==> src/rtl/mdio_pkg.sv <==
// mdio_pkg: shared FSM state, frame encodings and T_DATA field layout for the MDIO master
package mdio_pkg;
   typedef enum logic [2:0] {IDLE, PRE, HDR, TA, DATA} mdio_state_t;
   localparam logic [1:0] ST_CL22      = 2'b01;
   localparam logic [1:0] ST_CL45      = 2'b00;
   localparam logic [1:0] OP_C45_ADDR  = 2'b00;
   localparam logic [1:0] OP_WRITE     = 2'b01;
   localparam logic [1:0] OP_C22_READ  = 2'b10;
   localparam logic [1:0] OP_C45_RDINC = 2'b10;
   localparam logic [1:0] OP_C45_READ  = 2'b11;
   localparam int ST_LSB    = 30;
   localparam int OP_LSB    = 28;
   localparam int ADDR1_LSB = 23;
   localparam int ADDR2_LSB = 18;
   localparam int TA_LSB    = 16;
   localparam int DATA_LSB  = 0;
   localparam int HDR_BITS  = 14;
   localparam int TA_BITS   = 2;
   // OP[1] set marks every read flavour (Cl22 read, Cl45 read and post-read-increment)
   function automatic logic is_read(input logic [31:0] frame);
      return frame[OP_LSB+1];
   endfunction
endpackage

==> src/rtl/mdio_clk_gen.sv <==
// mdio_clk_gen: MDC divider with one-clk strobes on the cycle before each MDC edge
module mdio_clk_gen #(
   parameter int MDC_DIV = 4
) (
   input  logic clk,
   input  logic rst,
   input  logic en,
   output logic mdc,
   output logic mdc_rise,
   output logic mdc_fall
);
   localparam int CW = $clog2(MDC_DIV);
   logic [CW-1:0] cnt;
   logic          wrap;
   assign wrap     = cnt == CW'(MDC_DIV - 1);
   assign mdc_rise = en && !mdc && wrap;
   assign mdc_fall = en && mdc && wrap;
   // half-period counter; held cleared with MDC low whenever no frame is running
   always_ff @(posedge clk) begin
      if (rst || !en) begin
         cnt <= '0;
         mdc <= 1'b0;
      end else begin
         cnt <= wrap ? '0 : cnt + 1'b1;
         if (wrap) mdc <= ~mdc;
      end
   end
endmodule

==> src/rtl/mdio_master_param.sv <==
// mdio_master_param: MDIO master serialising a 32-bit Cl22/Cl45 frame; MDIO_PRESUP_EN adds per-frame preamble suppression
module mdio_master_param
   import mdio_pkg::*;
#(
   parameter int MDC_DIV = 4,
   parameter int PRE_LEN = 32
) (
   input  logic        clk,
   input  logic        rst,
   input  logic        MDIO_START,
   input  logic [31:0] T_DATA,
`ifdef MDIO_PRESUP_EN
   input  logic        PRE_SUP,
`endif
   input  logic        MDIO_IN,
   output logic        MDC,
   output logic        MDIO_OUT,
   output logic        MDIO_OE,
   output logic [15:0] RD_DATA,
   output logic        DATA_RDY,
   output logic        BUSY
);
   localparam int PW = (PRE_LEN > 0) ? $clog2(PRE_LEN + 1) : 1;
   mdio_state_t   state;
   logic [31:0]   sreg;
   logic [15:0]   sin;
   logic [PW-1:0] pcnt;
   logic [4:0]    bcnt;
   logic          rd;
   logic          skip_pre;
   logic          mdc_rise;
   logic          mdc_fall;
`ifdef MDIO_PRESUP_EN
   assign skip_pre = (PRE_LEN == 0) || PRE_SUP;
`else
   assign skip_pre = (PRE_LEN == 0);
`endif
   mdio_clk_gen #(.MDC_DIV(MDC_DIV)) u_clk_gen (
      .clk      (clk),
      .rst      (rst),
      .en       (BUSY),
      .mdc      (MDC),
      .mdc_rise (mdc_rise),
      .mdc_fall (mdc_fall)
   );
   // frame FSM: each MDC falling strobe ends one bit and launches the next on MDIO_OUT
   always_ff @(posedge clk) begin
      DATA_RDY <= 1'b0;
      if (rst) begin
         state    <= IDLE;
         BUSY     <= 1'b0;
         MDIO_OUT <= 1'b0;
         MDIO_OE  <= 1'b0;
         RD_DATA  <= '0;
         sreg     <= '0;
         sin      <= '0;
         pcnt     <= '0;
         bcnt     <= '0;
         rd       <= 1'b0;
      end else begin
         case (state)
            IDLE: if (MDIO_START) begin
               BUSY    <= 1'b1;
               MDIO_OE <= 1'b1;
               rd      <= is_read(T_DATA);
               pcnt    <= '0;
               bcnt    <= '0;
               if (skip_pre) begin
                  state    <= HDR;
                  MDIO_OUT <= T_DATA[31];
                  sreg     <= {T_DATA[30:0], 1'b0};
               end else begin
                  state    <= PRE;
                  MDIO_OUT <= 1'b1;
                  sreg     <= T_DATA;
               end
            end
            PRE: if (mdc_fall) begin
               if (pcnt == PW'(PRE_LEN - 1)) begin
                  state    <= HDR;
                  MDIO_OUT <= sreg[31];
                  sreg     <= {sreg[30:0], 1'b0};
               end else begin
                  pcnt <= pcnt + 1'b1;
               end
            end
            default: begin
               if (mdc_rise && state == DATA) sin <= {sin[14:0], MDIO_IN};
               if (mdc_fall) begin
                  if (bcnt == 5'd31) begin
                     state    <= IDLE;
                     BUSY     <= 1'b0;
                     MDIO_OE  <= 1'b0;
                     MDIO_OUT <= 1'b0;
                     if (rd) begin
                        RD_DATA  <= sin;
                        DATA_RDY <= 1'b1;
                     end
                  end else begin
                     bcnt  <= bcnt + 1'b1;
                     state <= (bcnt == 5'(HDR_BITS - 1)) ? TA :
                              (bcnt == 5'(HDR_BITS + TA_BITS - 1)) ? DATA : state;
                     if (rd && bcnt >= 5'(HDR_BITS - 1)) begin
                        MDIO_OE  <= 1'b0;
                        MDIO_OUT <= 1'b0;
                     end else begin
                        MDIO_OUT <= sreg[31];
                        sreg     <= {sreg[30:0], 1'b0};
                     end
                  end
               end
            end
         endcase
      end
   end
endmodule

==> config.mk <==
export PLATFORM = asap7
export DESIGN_NAME = mdio_master_param
export DESIGN_NICKNAME = d
export VERILOG_FILES = /design/src/rtl/mdio_pkg.sv /design/src/rtl/mdio_clk_gen.sv /design/src/rtl/mdio_master_param.sv
export SDC_FILE = /design/constraint.sdc
export NUM_CORES = 1
export LEC_CHECK = 0
export BUFFER_PORTS_ARGS = -buffer_cell BUFx2_ASAP7_75t_R
export CAP_MARGIN = 30
export CORE_MARGIN = 0.75
export CORE_UTILIZATION = 30
export CORNER = WC
export CTS_CLUSTER_DIAMETER = 30
export DETAILED_ROUTE_END_ITERATION = 8
export SLEW_MARGIN = 20
export SYNTH_ARGS = -nofsm -noshare
export SYNTH_HDL_FRONTEND = slang
export SYNTH_HIERARCHICAL = 1
export SYNTH_MINIMUM_KEEP_SIZE = 0
export SYNTH_SLANG_ARGS = --single-unit
export TNS_END_PERCENT = 1
==> constraint.sdc <==
# times in ps, capacitances in fF
create_clock -name clk -period 402 [get_ports clk]
set_clock_uncertainty 5 [all_clocks]
set_input_delay 20.1 -clock clk [delete_from_list [all_inputs] [get_ports clk]]
set_output_delay 20.1 -clock clk [all_outputs]
set_load 0.5 [all_outputs]
==> results.md, run 1 <==
Clock network:
- The total clock buffers created by CTS is 9.
- Clock-pin slew was measured on the worst setup and hold paths at a little under 40 ps.
- The CTS tree is built.
- The cell sitting at the root of the clock tree is a BUFx4.
- The H-tree generated during clock tree synthesis spans 3 levels.
- The clock passes through at most 2 buffers.
- At the later pin of the worst-skew pair, clock insertion delay measures 93 ps.
- The clock sink total is 86.

Setup path:
- The worst endpoint required time is between 400 and 500 ps.
- For the worst setup path, the data arrival time is 472 ps.
- The highest net fanout along the worst path is 8.
- STA classifies the critical path endpoint as a register.
- The worst setup path is of the reg -> reg kind.
- The kind of start point of the critical path is a register.
- The length in cells of the worst reg-to-reg path is 6.

Layout:
- After the last flow step, the layout net total stands at 598.
- With fillers left out, the area of the finished cells amounts to 74.4 sq um.
- Fill cells in the final layout number roughly 960.
- From synthesis to final layout, the design area changed by 13.0%.
- The final cell utilization of the core is 0.345.
- The total inserted antenna cells is 0.
- Of the cells placed in the final design, the portion with a size suffix greater than 1 is 0.357.

Min path:
- The depth of the worst hold-timing path is 5.
- The class of the worst hold path is in -> reg.

Pwr:
- The cell leakage power is 925 nW.
- VDD sags by at most 3330 uV.
- In this run the power density over the cells is 10400 nW/um^2.

Synthesis:
- In the synthesized netlist the async set-or-reset flop fraction comes to 0.
- Summing every instance area after synthesis gives approximately 66 sq um.
- The cell count after synthesis is 511.
- In this run, synthesis produced a sequential element count of between 80 and 90.
- Of all cell types, the one taking the most synthesized area is DFFHQNx1.
- The leading register cell type out of synthesis is DFFHQNx1.
- The netlist uses 35 different library cells.
- The cell with the most instances after synthesis is DFFHQNx1.
- Of the synthesized area, sequential elements account for 0.381.
- By area the synthesized netlist is led by DFFHQNx1 38%, AOI211x1 8.8%, OA211x2 6.4%.
- The portion of synthesized cell area occupied by the leading cell type is 0.381.
- The post-synth net total is 547.
- The count of synthesis-stage warnings from yosys is 33.
- After synthesis, the most frequently instantiated cells are 86 x DFFHQNx1, 50 x BUFx2, 45 x INVx1, 45 x NOR2x1, 41 x AO21x1.
- Averaged over all synthesized cells, the footprint is 0.129 sq um.

Routing:
- The detail route stage leaves a number of antenna-violating nets equal to 0.
- The first routing iteration left 96 violations.
- The number of vias per cell after detailed routing is 6.59.
- In the routed design, unresolved DRC markers number 0.
- The routed layout has 4441 vias.
- After detailed routing, the average wire length per cell comes to around 1.8 um.
- The aggregate routed wire length is 1.21 mm.
- The count of TritonRoute iterations in the first routing pass is 4.

Timing:
- The worst relative slew slack is 0.313.
- Setup repair after global routing could not meet its margin everywhere.
- Setup violations remaining at the end of the flow were counted as 34.
- Of the available clock period, the critical path in the final layout requires 1.03.
- The smallest setup slack after layout is -11.9 ps.
- The final hold violation count is 0.
- The number of max-slew violations in the final report is 0.
- The peak clock frequency supported by timing is ~2400 MHz.
- For the pin with the worst max-slew slack, the measured transition is between 200 and 250 ps.
- The post-route minimum period is 414 ps.

Placed design:
- The final HPWL from detailed placement is 817 um.
- The routability-driven placement congestion ratio is 0.507.
- The post-detailed-placement cell area is just over 70 sq um.
- Port buffering added between 50 and 60 buffers.

Die:
- The initial utilization of the core area, before any placement, comes to 0.305.
- The count of standard-cell rows is 54.
- The die is around 16 um tall.
- The overall die area is 266 sq um.
- In this run the count of I/O pins placed on the die edge is 57.
- The area inside the core boundary is 216 sq um.
- The die is 16.3 um wide.

Global routing:
- The number of global-route vias before repair is 4258.
- In the global route stage, overall resource usage came out at 0.0571.
- For this run the aggregate overflow at the end of global routing stands at 0.
- The first-pass GRT wire length is between 1.5 and 2 mm.
- The maximum number of pins on one net before global-route repair is 36.

Outcome:
- The checks that failed: negative setup slack.
- The run finished, with violations left.

Flow run:
- Max-cap violations in this run came to 0.
## stage by stage
stage               power, mW  setup TNS, ps  std cells  setup WS [ps]  hold slack (ps)
global placement        0.617              0        641           2.63             61.3
finish                  0.771           -160        674          -11.9             7.22
detailed placement      0.619              0        641           3.64             62.8
global route            0.798           -532        674          -21.9            0.880
CTS                     0.773          -99.4        672          -9.86             3.15
floorplan               0.564           -704        511          -25.1             31.1
## worst max-delay path, cell delays in order (launching register included)
cell	delay, ps
DFFHQNx1	88
OR4x2	90
AOI21x1	31
OAI22x1	56
BUFx10	59
AND3x1	29
AOI211x1	23
## final timing paths
path | from | end | slack (ps)
worst max-delay path | bcnt[2] | sreg[31] | -12
worst min-delay path | T_DATA[19] | sreg[19] | 7
worst max register to register | bcnt[2] | sreg[31] | -12
worst min register to register | sreg[4] | sreg[4] | 80
## placed cells by master, fill, tap and decap left out, types with 9 or more instances in the layout
cell type,synthesis,final
AND3x1,40,38
AO21x1,41,40
AOI211x1,33,33
BUFx2,50,89
BUFx3,13,13
BUFx4,0,9
BUFx6f,13,9
DFFHQNx1,86,86
INVx1,45,44
NAND2x1,36,35
NOR2x1,45,45
OA211x2,36,36
## state kept, by name, indices dropped and copies added (netlist names)
register       cells
MDIO_OUT           1
state              3
bcnt               5
u_clk_gen/cnt      2
BUSY               1
MDIO_OE            1
RD_DATA           16
u_clk_gen/mdc      1
sreg              32
pcnt               6
sin               16
DATA_RDY           1
rd                 1
## routing by layer
| metal | track usage | part of all wire | vias to the layer above | routed length (um) |
|---|---|---|---|---|
| M4 | 0.0195 | 0.075 | 24 | 91 |
| M2 | 0.135 | 0.44 | 2401 | 531 |
| M5 | 0.0148 | 0.021 | 0 | 26 |
| M7 | 0 | 0 | - | 0 |
| M1 | - | - | 1828 | - |
| M6 | 0 | 0 | 0 | 0 |
| M3 | 0.109 | 0.47 | 188 | 565 |
## repair_timing
item | 4_1_cts | 5_1_grt
hold buffers | 9 | 1
endpoints found under the hold margin | 16 | 1
gates cloned | 2 | 0
setup buffers | 5 | 1
gates resized for setup | 8 | 8
endpoints found under the setup margin | 37 | 54
pin swaps | 17 | 12
## power breakdown
part / total, mW / switching [mW] / internal [mW]
clock: 0.139 / 0.0653 / 0.0735
combinational: 0.337 / 0.172 / 0.164
sequential: 0.295 / 0.0248 / 0.270
total: 0.771 / 0.262 / 0.508
## cell type report
class	count	area, sq um	area share
multi-input combinational	303	32.2	0.433
sequential	86	25.1	0.337
timing repair buffer	116	9.94	0.134
tap	108	3.15	0.0423
inverter	46	2.04	0.0274
clock buffer	14	1.95	0.0262
clock inverter	1	0.0729	0.000979
## cells by family after synthesis
kind of cell    count (synthesis)  synth area share
buf+inv                       122             0.132
xor+xnor                        1           0.00266
simple gates                  161             0.222
compound gates                141             0.263
flops                          86             0.381
No activity file was read; power rests on OpenSTA's default activity.
==> run 2: changes to the inputs <==
--- a/config.mk
+++ b/config.mk
@@ -8,10 +8,11 @@
 export BUFFER_PORTS_ARGS = -buffer_cell BUFx2_ASAP7_75t_R
 export CAP_MARGIN = 30
 export CORE_MARGIN = 0.75
-export CORE_UTILIZATION = 30
+export CORE_UTILIZATION = 45
 export CORNER = WC
 export CTS_CLUSTER_DIAMETER = 30
 export DETAILED_ROUTE_END_ITERATION = 8
+export PLACE_DENSITY_LB_ADDON = 0.3
 export SLEW_MARGIN = 20
 export SYNTH_ARGS = -nofsm -noshare
 export SYNTH_HDL_FRONTEND = slang
==> results.md, run 2 (synthesis results as in run 1) <==
Outcome:
- The run finished, with violations left.
- The checks that failed: negative setup slack.

Pwr:
- The total power is 0.751 mW (-2.6%).
- The cell leakage power is 884 nW (-4.4%).
- The largest vdd supply drop is 3140 uV (-5.8%).
- The cell area power density is 10300 nW/um^2 (-0.27%).

Global routing:
- The aggregate global routing overflow is 0 (unchanged).
- The maximum number of pins on one net before global-route repair is 39 (+8.3%).
- The number of global-route vias before repair is 4227 (-0.73%).
- The first-pass GRT wire length is 1.91 mm (-3.8%).
- The overall routing resource usage is 0.0799 (+0.0229).

Die:
- The area inside the core boundary is 143 sq um (-34%).
- The overall die area is 185 sq um (-31%).
- The initial cell density of the core was 0.461 (+0.155).
- The vertical die dimension is 13.6 um (-17%).
- The overall die width was 13.6 um (-17%).
- The number of top-level pins is 57 (unchanged).
- The count of standard-cell rows is 44 (-19%).

Routing:
- The average routed wire per standard cell came to 1.76 um (-2.2%).
- The number of vias per cell after detailed routing came to 6.86 (+4.2%).
- The number of vias after detailed routing is 4448 (+0.16%).
- The number of antenna-violating nets in the routed design is 0 (unchanged).
- The aggregate routed wire length is 1.14 mm (-6.0%).
- The count of TritonRoute iterations in the first routing pass is 5 (+1).
- The violation count after the first detailed-route iteration came to 130 (+35%).
- The post-detailed-route DRC marker count is 0 (unchanged).

Timing:
- The post-route minimum period was 408 ps (-5.88 ps).
- The number of endpoints failing setup at the final stage was 20 (-41%).
- The number of max-slew violations in the final report is 0 (unchanged).
- The smallest setup slack after layout is -6.07 ps (+5.88 ps).
- The final hold violation count is 0 (unchanged).
- The peak clock frequency supported by timing was 2450 MHz (+1.4%).
- The measured slew at the worst slew-check pin was 151 ps (-68.8 ps).
- The final clock period utilization by the worst path is 1.02 (-0.0146).
- Setup repair after global routing could not meet its margin everywhere.
- The worst relative slew slack is 0.528 (+0.215).

Clock network:
- The clock transition at the registers of the reported paths is 39 ps (about the same).
- The clock sink total is 86 (unchanged).
- The CTS tree is built.
- The buffer count from post-CTS setup fixing is 0 (-5).
- The number of H-tree branching levels is 3 (unchanged).
- Clock tree synthesis selected as its root buffer the cell BUFx4.
- The clock network latency to the later pin of the worst-skew pair is 95 ps (+2 ps).
- The total clock buffers created by CTS is 9 (unchanged).
- The maximum root-to-sink buffer count is 2 (unchanged).

Setup path:
- The worst setup path category is reg -> reg.
- The highest net fanout along the worst path is 6 (-2).
- The worst setup path startpoint is state[1].
- The worst endpoint required time is 467 ps (+7 ps).
- The worst reg2reg path endpoint is bcnt[1].
- The most critical setup path has its endpoint at bcnt[1].
- The most frequent cell on the critical path is NAND2x1.
- The kind of start point of the critical path is a register.
- The kind of end point of the critical path is a register.
- The slowest stage of the critical path belongs to the cell DFFHQNx1.
- The length in cells of the worst reg-to-reg path is 6 (unchanged).
- The longest individual stage delay on the worst path was 106 ps (+16 ps).
- In this run the critical register-to-register path is launched from state[1].
- The signal on the critical path passes through BUFx2, NAND2x1, NAND2x1, OA21x2, OR4x1, OAI22x1.
- The reg2reg setup slack is -6 ps (+6 ps).
- The endpoint arrival time on the critical path came to 473 ps (about the same).

Placed design:
- The placement-stage worst setup slack came to 4.32 ps (+0.679 ps).
- The routability-driven placement congestion ratio is 0.570 (+12%).
- The final HPWL from detailed placement was 788 um (-3.6%).
- The count of input and output buffers is 56 (unchanged).

Layout:
- The total inserted antenna cells is 0 (unchanged).
- Ranked by flip-flop count, first place goes to sreg.
- The post-layout net count came to 593 (-0.84%).
- The largest registers in the layout are sreg: 32 flops, RD_DATA: 16 flops, sin: 16 flops.
- The layout overhead on the synthesized area is 10.3%.
- In the layout the commonest cells are 97 x BUFx2, 86 x DFFHQNx1, 45 x NOR2x1.
- The leading cell type in the layout, fill and taps excluded is BUFx2.
- The number of flip-flops in the largest register is 32 (unchanged).
- The proportion of layout cells with a drive suffix above 1 is 0.348 (-0.00868).

Min path:
- The launch point of the worst hold path is T_DATA[13].
- The worst hold path belongs to the class in -> reg.

Flow run:
- The max-cap check violation count came to 0 (unchanged).
run 2: cell count changes in the layout (fill, tap and decap cells not counted), moves of 2 or more:
cell,delta
BUFx3,-7
BUFx5,+3
BUFx4f,-3
BUFx10,-2
BUFx2,+8
BUFx12f,-2
BUFx6f,-4
run 2: timing repair:
| item | 4_1_cts | 5_1_grt |
|---|---|---|
| hold buffers | 10 | 0 |
| resized for setup | 2 | 0 |
| endpoints found under the setup margin | 14 | 52 |
| pin swaps | 1 | 0 |
| endpoints found under the hold margin | 12 | 0 |
| cloned | 0 | 0 |
run 2: area by class of cell:
type	instances	area [sq um]
sequential	86	25.1
multi-input combinational	303	32.1
inverter	46	2.04
clock inverter	1	0.0729
fill	729	70.4
tap	88	2.57
timing repair buffer	111	8.72
clock buffer	13	2.07
run 2: per-stage QoR:
step	utilization	setup TNS, ps	instances	cell area, sq um	hold slack [ps]
detailed placement	0.488	0	624	69.8	59.4
global placement	0.488	0	624	69.8	58.4
global route	0.508	-605	648	72.7	3.49
floorplan	-	-704	511	66.1	31.1
finish	0.508	-33.6	648	72.7	5.67
CTS	0.508	-12.9	648	72.7	3.76
run 2: power by group:
group | switching, mW | internal [mW] | total (mW)
registers | 0.0241 | 0.270 | 0.295
logic | 0.165 | 0.144 | 0.309
clock network | 0.0654 | 0.0814 | 0.147
run 2: per-layer routing:
| layer | share of wire | vias up | wire length [um] | GRT usage |
|---|---|---|---|---|
| M5 | 0.028 | 0 | 32 | 0.0275 |
| M3 | 0.47 | 192 | 538 | 0.150 |
| M1 | - | 1817 | - | - |
| M4 | 0.070 | 38 | 80 | 0.0214 |
| M2 | 0.43 | 2401 | 491 | 0.192 |
| M6 | 0 | 0 | 0 | 0 |
| M7 | 0 | - | 0 | 0 |
run 2: critical path, delay by kind of cell, from the launching register on:
kind / cells / cell delay [ps]
AND/OR/NAND/NOR: 3 / 152
AO/OA/AOI/OAI: 2 / 75
flip-flops: 1 / 106
buffers and inverters: 1 / 44
run 2: worst min path at each step:
stage,end,cells past startpoint
detailed placement,sreg[31],2
finish,sreg[13],5
floorplan,u_clk_gen/cnt[0],2
global placement,sreg[30],2
global route,sreg[5],5
CTS,sreg[13],5
==> run 3: changes to the inputs <==
--- a/config.mk
+++ b/config.mk
@@ -5,9 +5,9 @@
 export SDC_FILE = /design/constraint.sdc
 export NUM_CORES = 1
 export LEC_CHECK = 0
-export BUFFER_PORTS_ARGS = -buffer_cell BUFx2_ASAP7_75t_R
+export BUFFER_PORTS_ARGS = -buffer_cell BUFx4_ASAP7_75t_R
 export CAP_MARGIN = 30
-export CORE_MARGIN = 0.75
+export CORE_MARGIN = 1
 export CORE_UTILIZATION = 45
 export CORNER = WC
 export CTS_CLUSTER_DIAMETER = 30
==> results.md, run 3 (synthesis results as in run 1) <==
Die:
- The vertical die dimension is 14.1 um (+3.7%).
- The initial cell density of the core is 0.461 (unchanged).
- The overall die area is 199 sq um (+7.5%).
- The area inside the core boundary came to 143 sq um (unchanged).
- The number of top-level pins is 57 (unchanged).
- The overall die width is 14.1 um (+3.7%).
- The count of standard-cell rows is 44 (unchanged).

Clock network:
- CTS placed an instance of BUFx4 at the clock tree root.
- The CTS tree is built.
- The number of H-tree branching levels is 3 (unchanged).
- The clock network latency to the later pin of the worst-skew pair is 98 ps (+2 ps).
- The clock sink total is 86 (unchanged).
- The total clock buffers created by CTS is 9 (unchanged).
- The clock transition at the registers of the reported paths was 41 ps (+2 ps).
- The maximum root-to-sink buffer count is 2 (unchanged).

Layout:
- sreg holds more flip-flops than any other register.
- The layout overhead on the synthesized area is 15.0%.
- The non-filler instance count after layout is 657 (+1.4%).
- The number of flip-flops in the largest register came to 32 (unchanged).
- The leading cell type in the layout, fill and taps excluded is DFFHQNx1.
- The filler cell count is 709 (-2.7%).
- Leaving out fill and tap cells, the most frequent cells in the layout are 86 x DFFHQNx1, 65 x BUFx4, 45 x NOR2x1.
- The proportion of layout cells with a drive suffix above 1 was 0.360 (+0.0121).
- The post-layout net count was 600 (+1.2%).
- The total inserted antenna cells came to 0 (unchanged).
- The largest registers in the layout are sreg: 32 flops, RD_DATA: 16 flops, sin: 16 flops.
- The final standard cell area without fillers was 75.8 sq um (+4.3%).

Timing:
- The peak clock frequency supported by timing is 2470 MHz (+0.65%).
- The number of max-slew violations in the final report was 0 (unchanged).
- The measured slew at the worst slew-check pin is 194 ps (+42.7 ps).
- The number of endpoints failing setup at the final stage is 9 (-55%).
- The worst relative slew slack is 0.395 (-0.133).
- The post-route minimum period is 405 ps (-2.63 ps).
- The final hold violation count is 0 (unchanged).
- The smallest setup slack after layout is -3.44 ps (+2.63 ps).
- Setup repair after global routing could not meet its margin everywhere.
- The final clock period utilization by the worst path is 1.01 (-0.00654).

Routing:
- The violation count after the first detailed-route iteration is 139 (+6.9%).
- The number of vias after detailed routing was 4498 (+1.1%).
- The number of antenna-violating nets in the routed design came to 0 (unchanged).
- The post-detailed-route DRC marker count is 0 (unchanged).
- The aggregate routed wire length is 1.15 mm (+0.70%).
- The count of TritonRoute iterations in the first routing pass was 4 (-1).
- The average routed wire per standard cell is 1.75 um (-0.68%).
- The number of vias per cell after detailed routing came to 6.85 (-0.26%).

Pwr:
- The clock network fraction of total power is 0.175 (-0.021).
- The cell area power density is 10200 nW/um^2 (-1.6%).
- The largest vdd supply drop is 2850 uV (-9.2%).
- The portion of total power attributed to sequential cells came to 0.382 (-0.010).
- The cell leakage power is 980 nW (+11%).
- The power dissipated by switching net loads is 0.270 mW (+6.3%).
- The combinational group share of total power came to 0.443 (+0.031).
- The total internal power came to 0.499 mW (+0.64%).
- The switching share of power is 0.351 (+0.0122).

Outcome:
- The flow ran to the end, but the final reports show violations.
- The checks that failed: negative setup slack.

Min path:
- The launch point of the worst hold path is MDIO_START.
- The tightest min-delay check is of the in -> reg type.
- The depth of the worst hold-timing path came to 5 (unchanged).
- For hold timing, the worst endpoint is bcnt[1].

Global routing:
- The maximum number of pins on one net before global-route repair is 37 (-5.1%).
- The number of global-route vias before repair was 4131 (-2.3%).
- The overall routing resource usage is 0.0719 (-0.00804).
- The first-pass GRT wire length is 1.87 mm (-1.9%).
- The aggregate global routing overflow is 0 (unchanged).

Placed design:
- The post-detailed-placement cell area came to 72.1 sq um (+3.4%).
- The final HPWL from detailed placement is 799 um (+1.4%).
- The cell total after placement was 628 (+0.64%).
- The count of input and output buffers is 56 (unchanged).
- The placement-stage worst setup slack is 0.526 ps (-3.79 ps).
- The routability-driven placement congestion ratio was 0.555 (-2.6%).

Setup path:
- The worst setup path is of the reg -> reg kind.
- STA classifies the critical path endpoint as a register.
- The reg2reg setup slack is -3 ps (+3 ps).
- The kind of start point of the critical path is a register.
- The longest individual stage delay on the worst path is 92 ps (-14 ps).
- The worst endpoint required time is 467 ps (about the same).
- The highest net fanout along the worst path is 14 (+8).
- The length in cells of the worst reg-to-reg path came to 6 (unchanged).
- In this run the critical register-to-register path is captured at sreg[20].
- Walking the worst path, the cells encountered are OR4x2, AOI21x1, OAI22x1, BUFx6f, AND3x1, AOI211x1.
- On the critical path, the stage with the largest delay is an instance of OR4x2.
- The launching point of the worst reg2reg path is bcnt[3].
- The endpoint arrival time on the critical path is 470 ps (-3 ps).

Flow run:
- The max-cap check violation count came to 0 (unchanged).
## run 3: cell type report
type / count / area [sq um] / share of cell area
Sequential cell: 86 / 25.1 / 0.331
Inverter: 46 / 2.04 / 0.0269
Multi-Input combinational cell: 303 / 32.3 / 0.426
Tap cell: 88 / 2.57 / 0.0339
Timing Repair Buffer: 118 / 11.5 / 0.152
Clock buffer: 10 / 1.36 / 0.0179
Clock inverter: 6 / 1.01 / 0.0133
## run 3: layer usage
metal | global-route usage | vias up | routed length, um
M1 | - | 1833 | -
M2 | 0.173 | 2420 | 489
M3 | 0.133 | 209 | 537
M4 | 0.0206 | 36 | 91
M5 | 0.0256 | 0 | 31
M6 | 0 | 0 | 0
M7 | 0 | - | 0
## run 3: worst max path at each step
stage	slack [ps]	startpoint	to
finish	-3	bcnt[3]	sreg[20]
global route	-21	bcnt[3]	sreg[8]
CTS	-1	state[2]	sreg[20]
detailed placement	0.5	state[1]	sreg[29]
global placement	3	bcnt[2]	RD_DATA[15]
floorplan	-25	bcnt[0]	RD_DATA[0]
## run 3: what timing repair did
item | in CTS | in global routing
endpoints found under the setup margin | 35 | 46
pin swaps | 2 | 3
hold buffers | 6 | 0
gates resized for setup | 1 | 7
endpoints found under the hold margin | 15 | 0
setup buffers | 3 | 3
cloned | 0 | 1
## run 3: power by group through the flow
stage / Combinational (mW) / Clock [mW] / Sequential, mW
after floorplan: 0.262 / 0 / 0.301
after global routing: 0.360 / 0.143 / 0.297
after detailed placement: 0.328 / 0 / 0.304
after global placement: 0.325 / 0 / 0.304
after CTS: 0.336 / 0.136 / 0.295
final: 0.341 / 0.135 / 0.294
## run 3: stage by stage
step                       util  hold WS, ps  total power, mW  TNS (ps)
after floorplan               -         31.1            0.564      -704
after global placement    0.504         70.3            0.629         0
after detailed placement  0.504         70.3            0.632         0
after CTS                 0.526         2.08            0.767     -1.18
after global routing      0.530        0.868            0.800      -466
final                     0.530         4.21            0.770     -11.2
## run 3: worst max-delay path, delay by kind of cell, from the launching register on
family	cells	cell delay, ps
buf+inv	1	50
simple gates	2	124
compound gates	3	110
flops	1	86
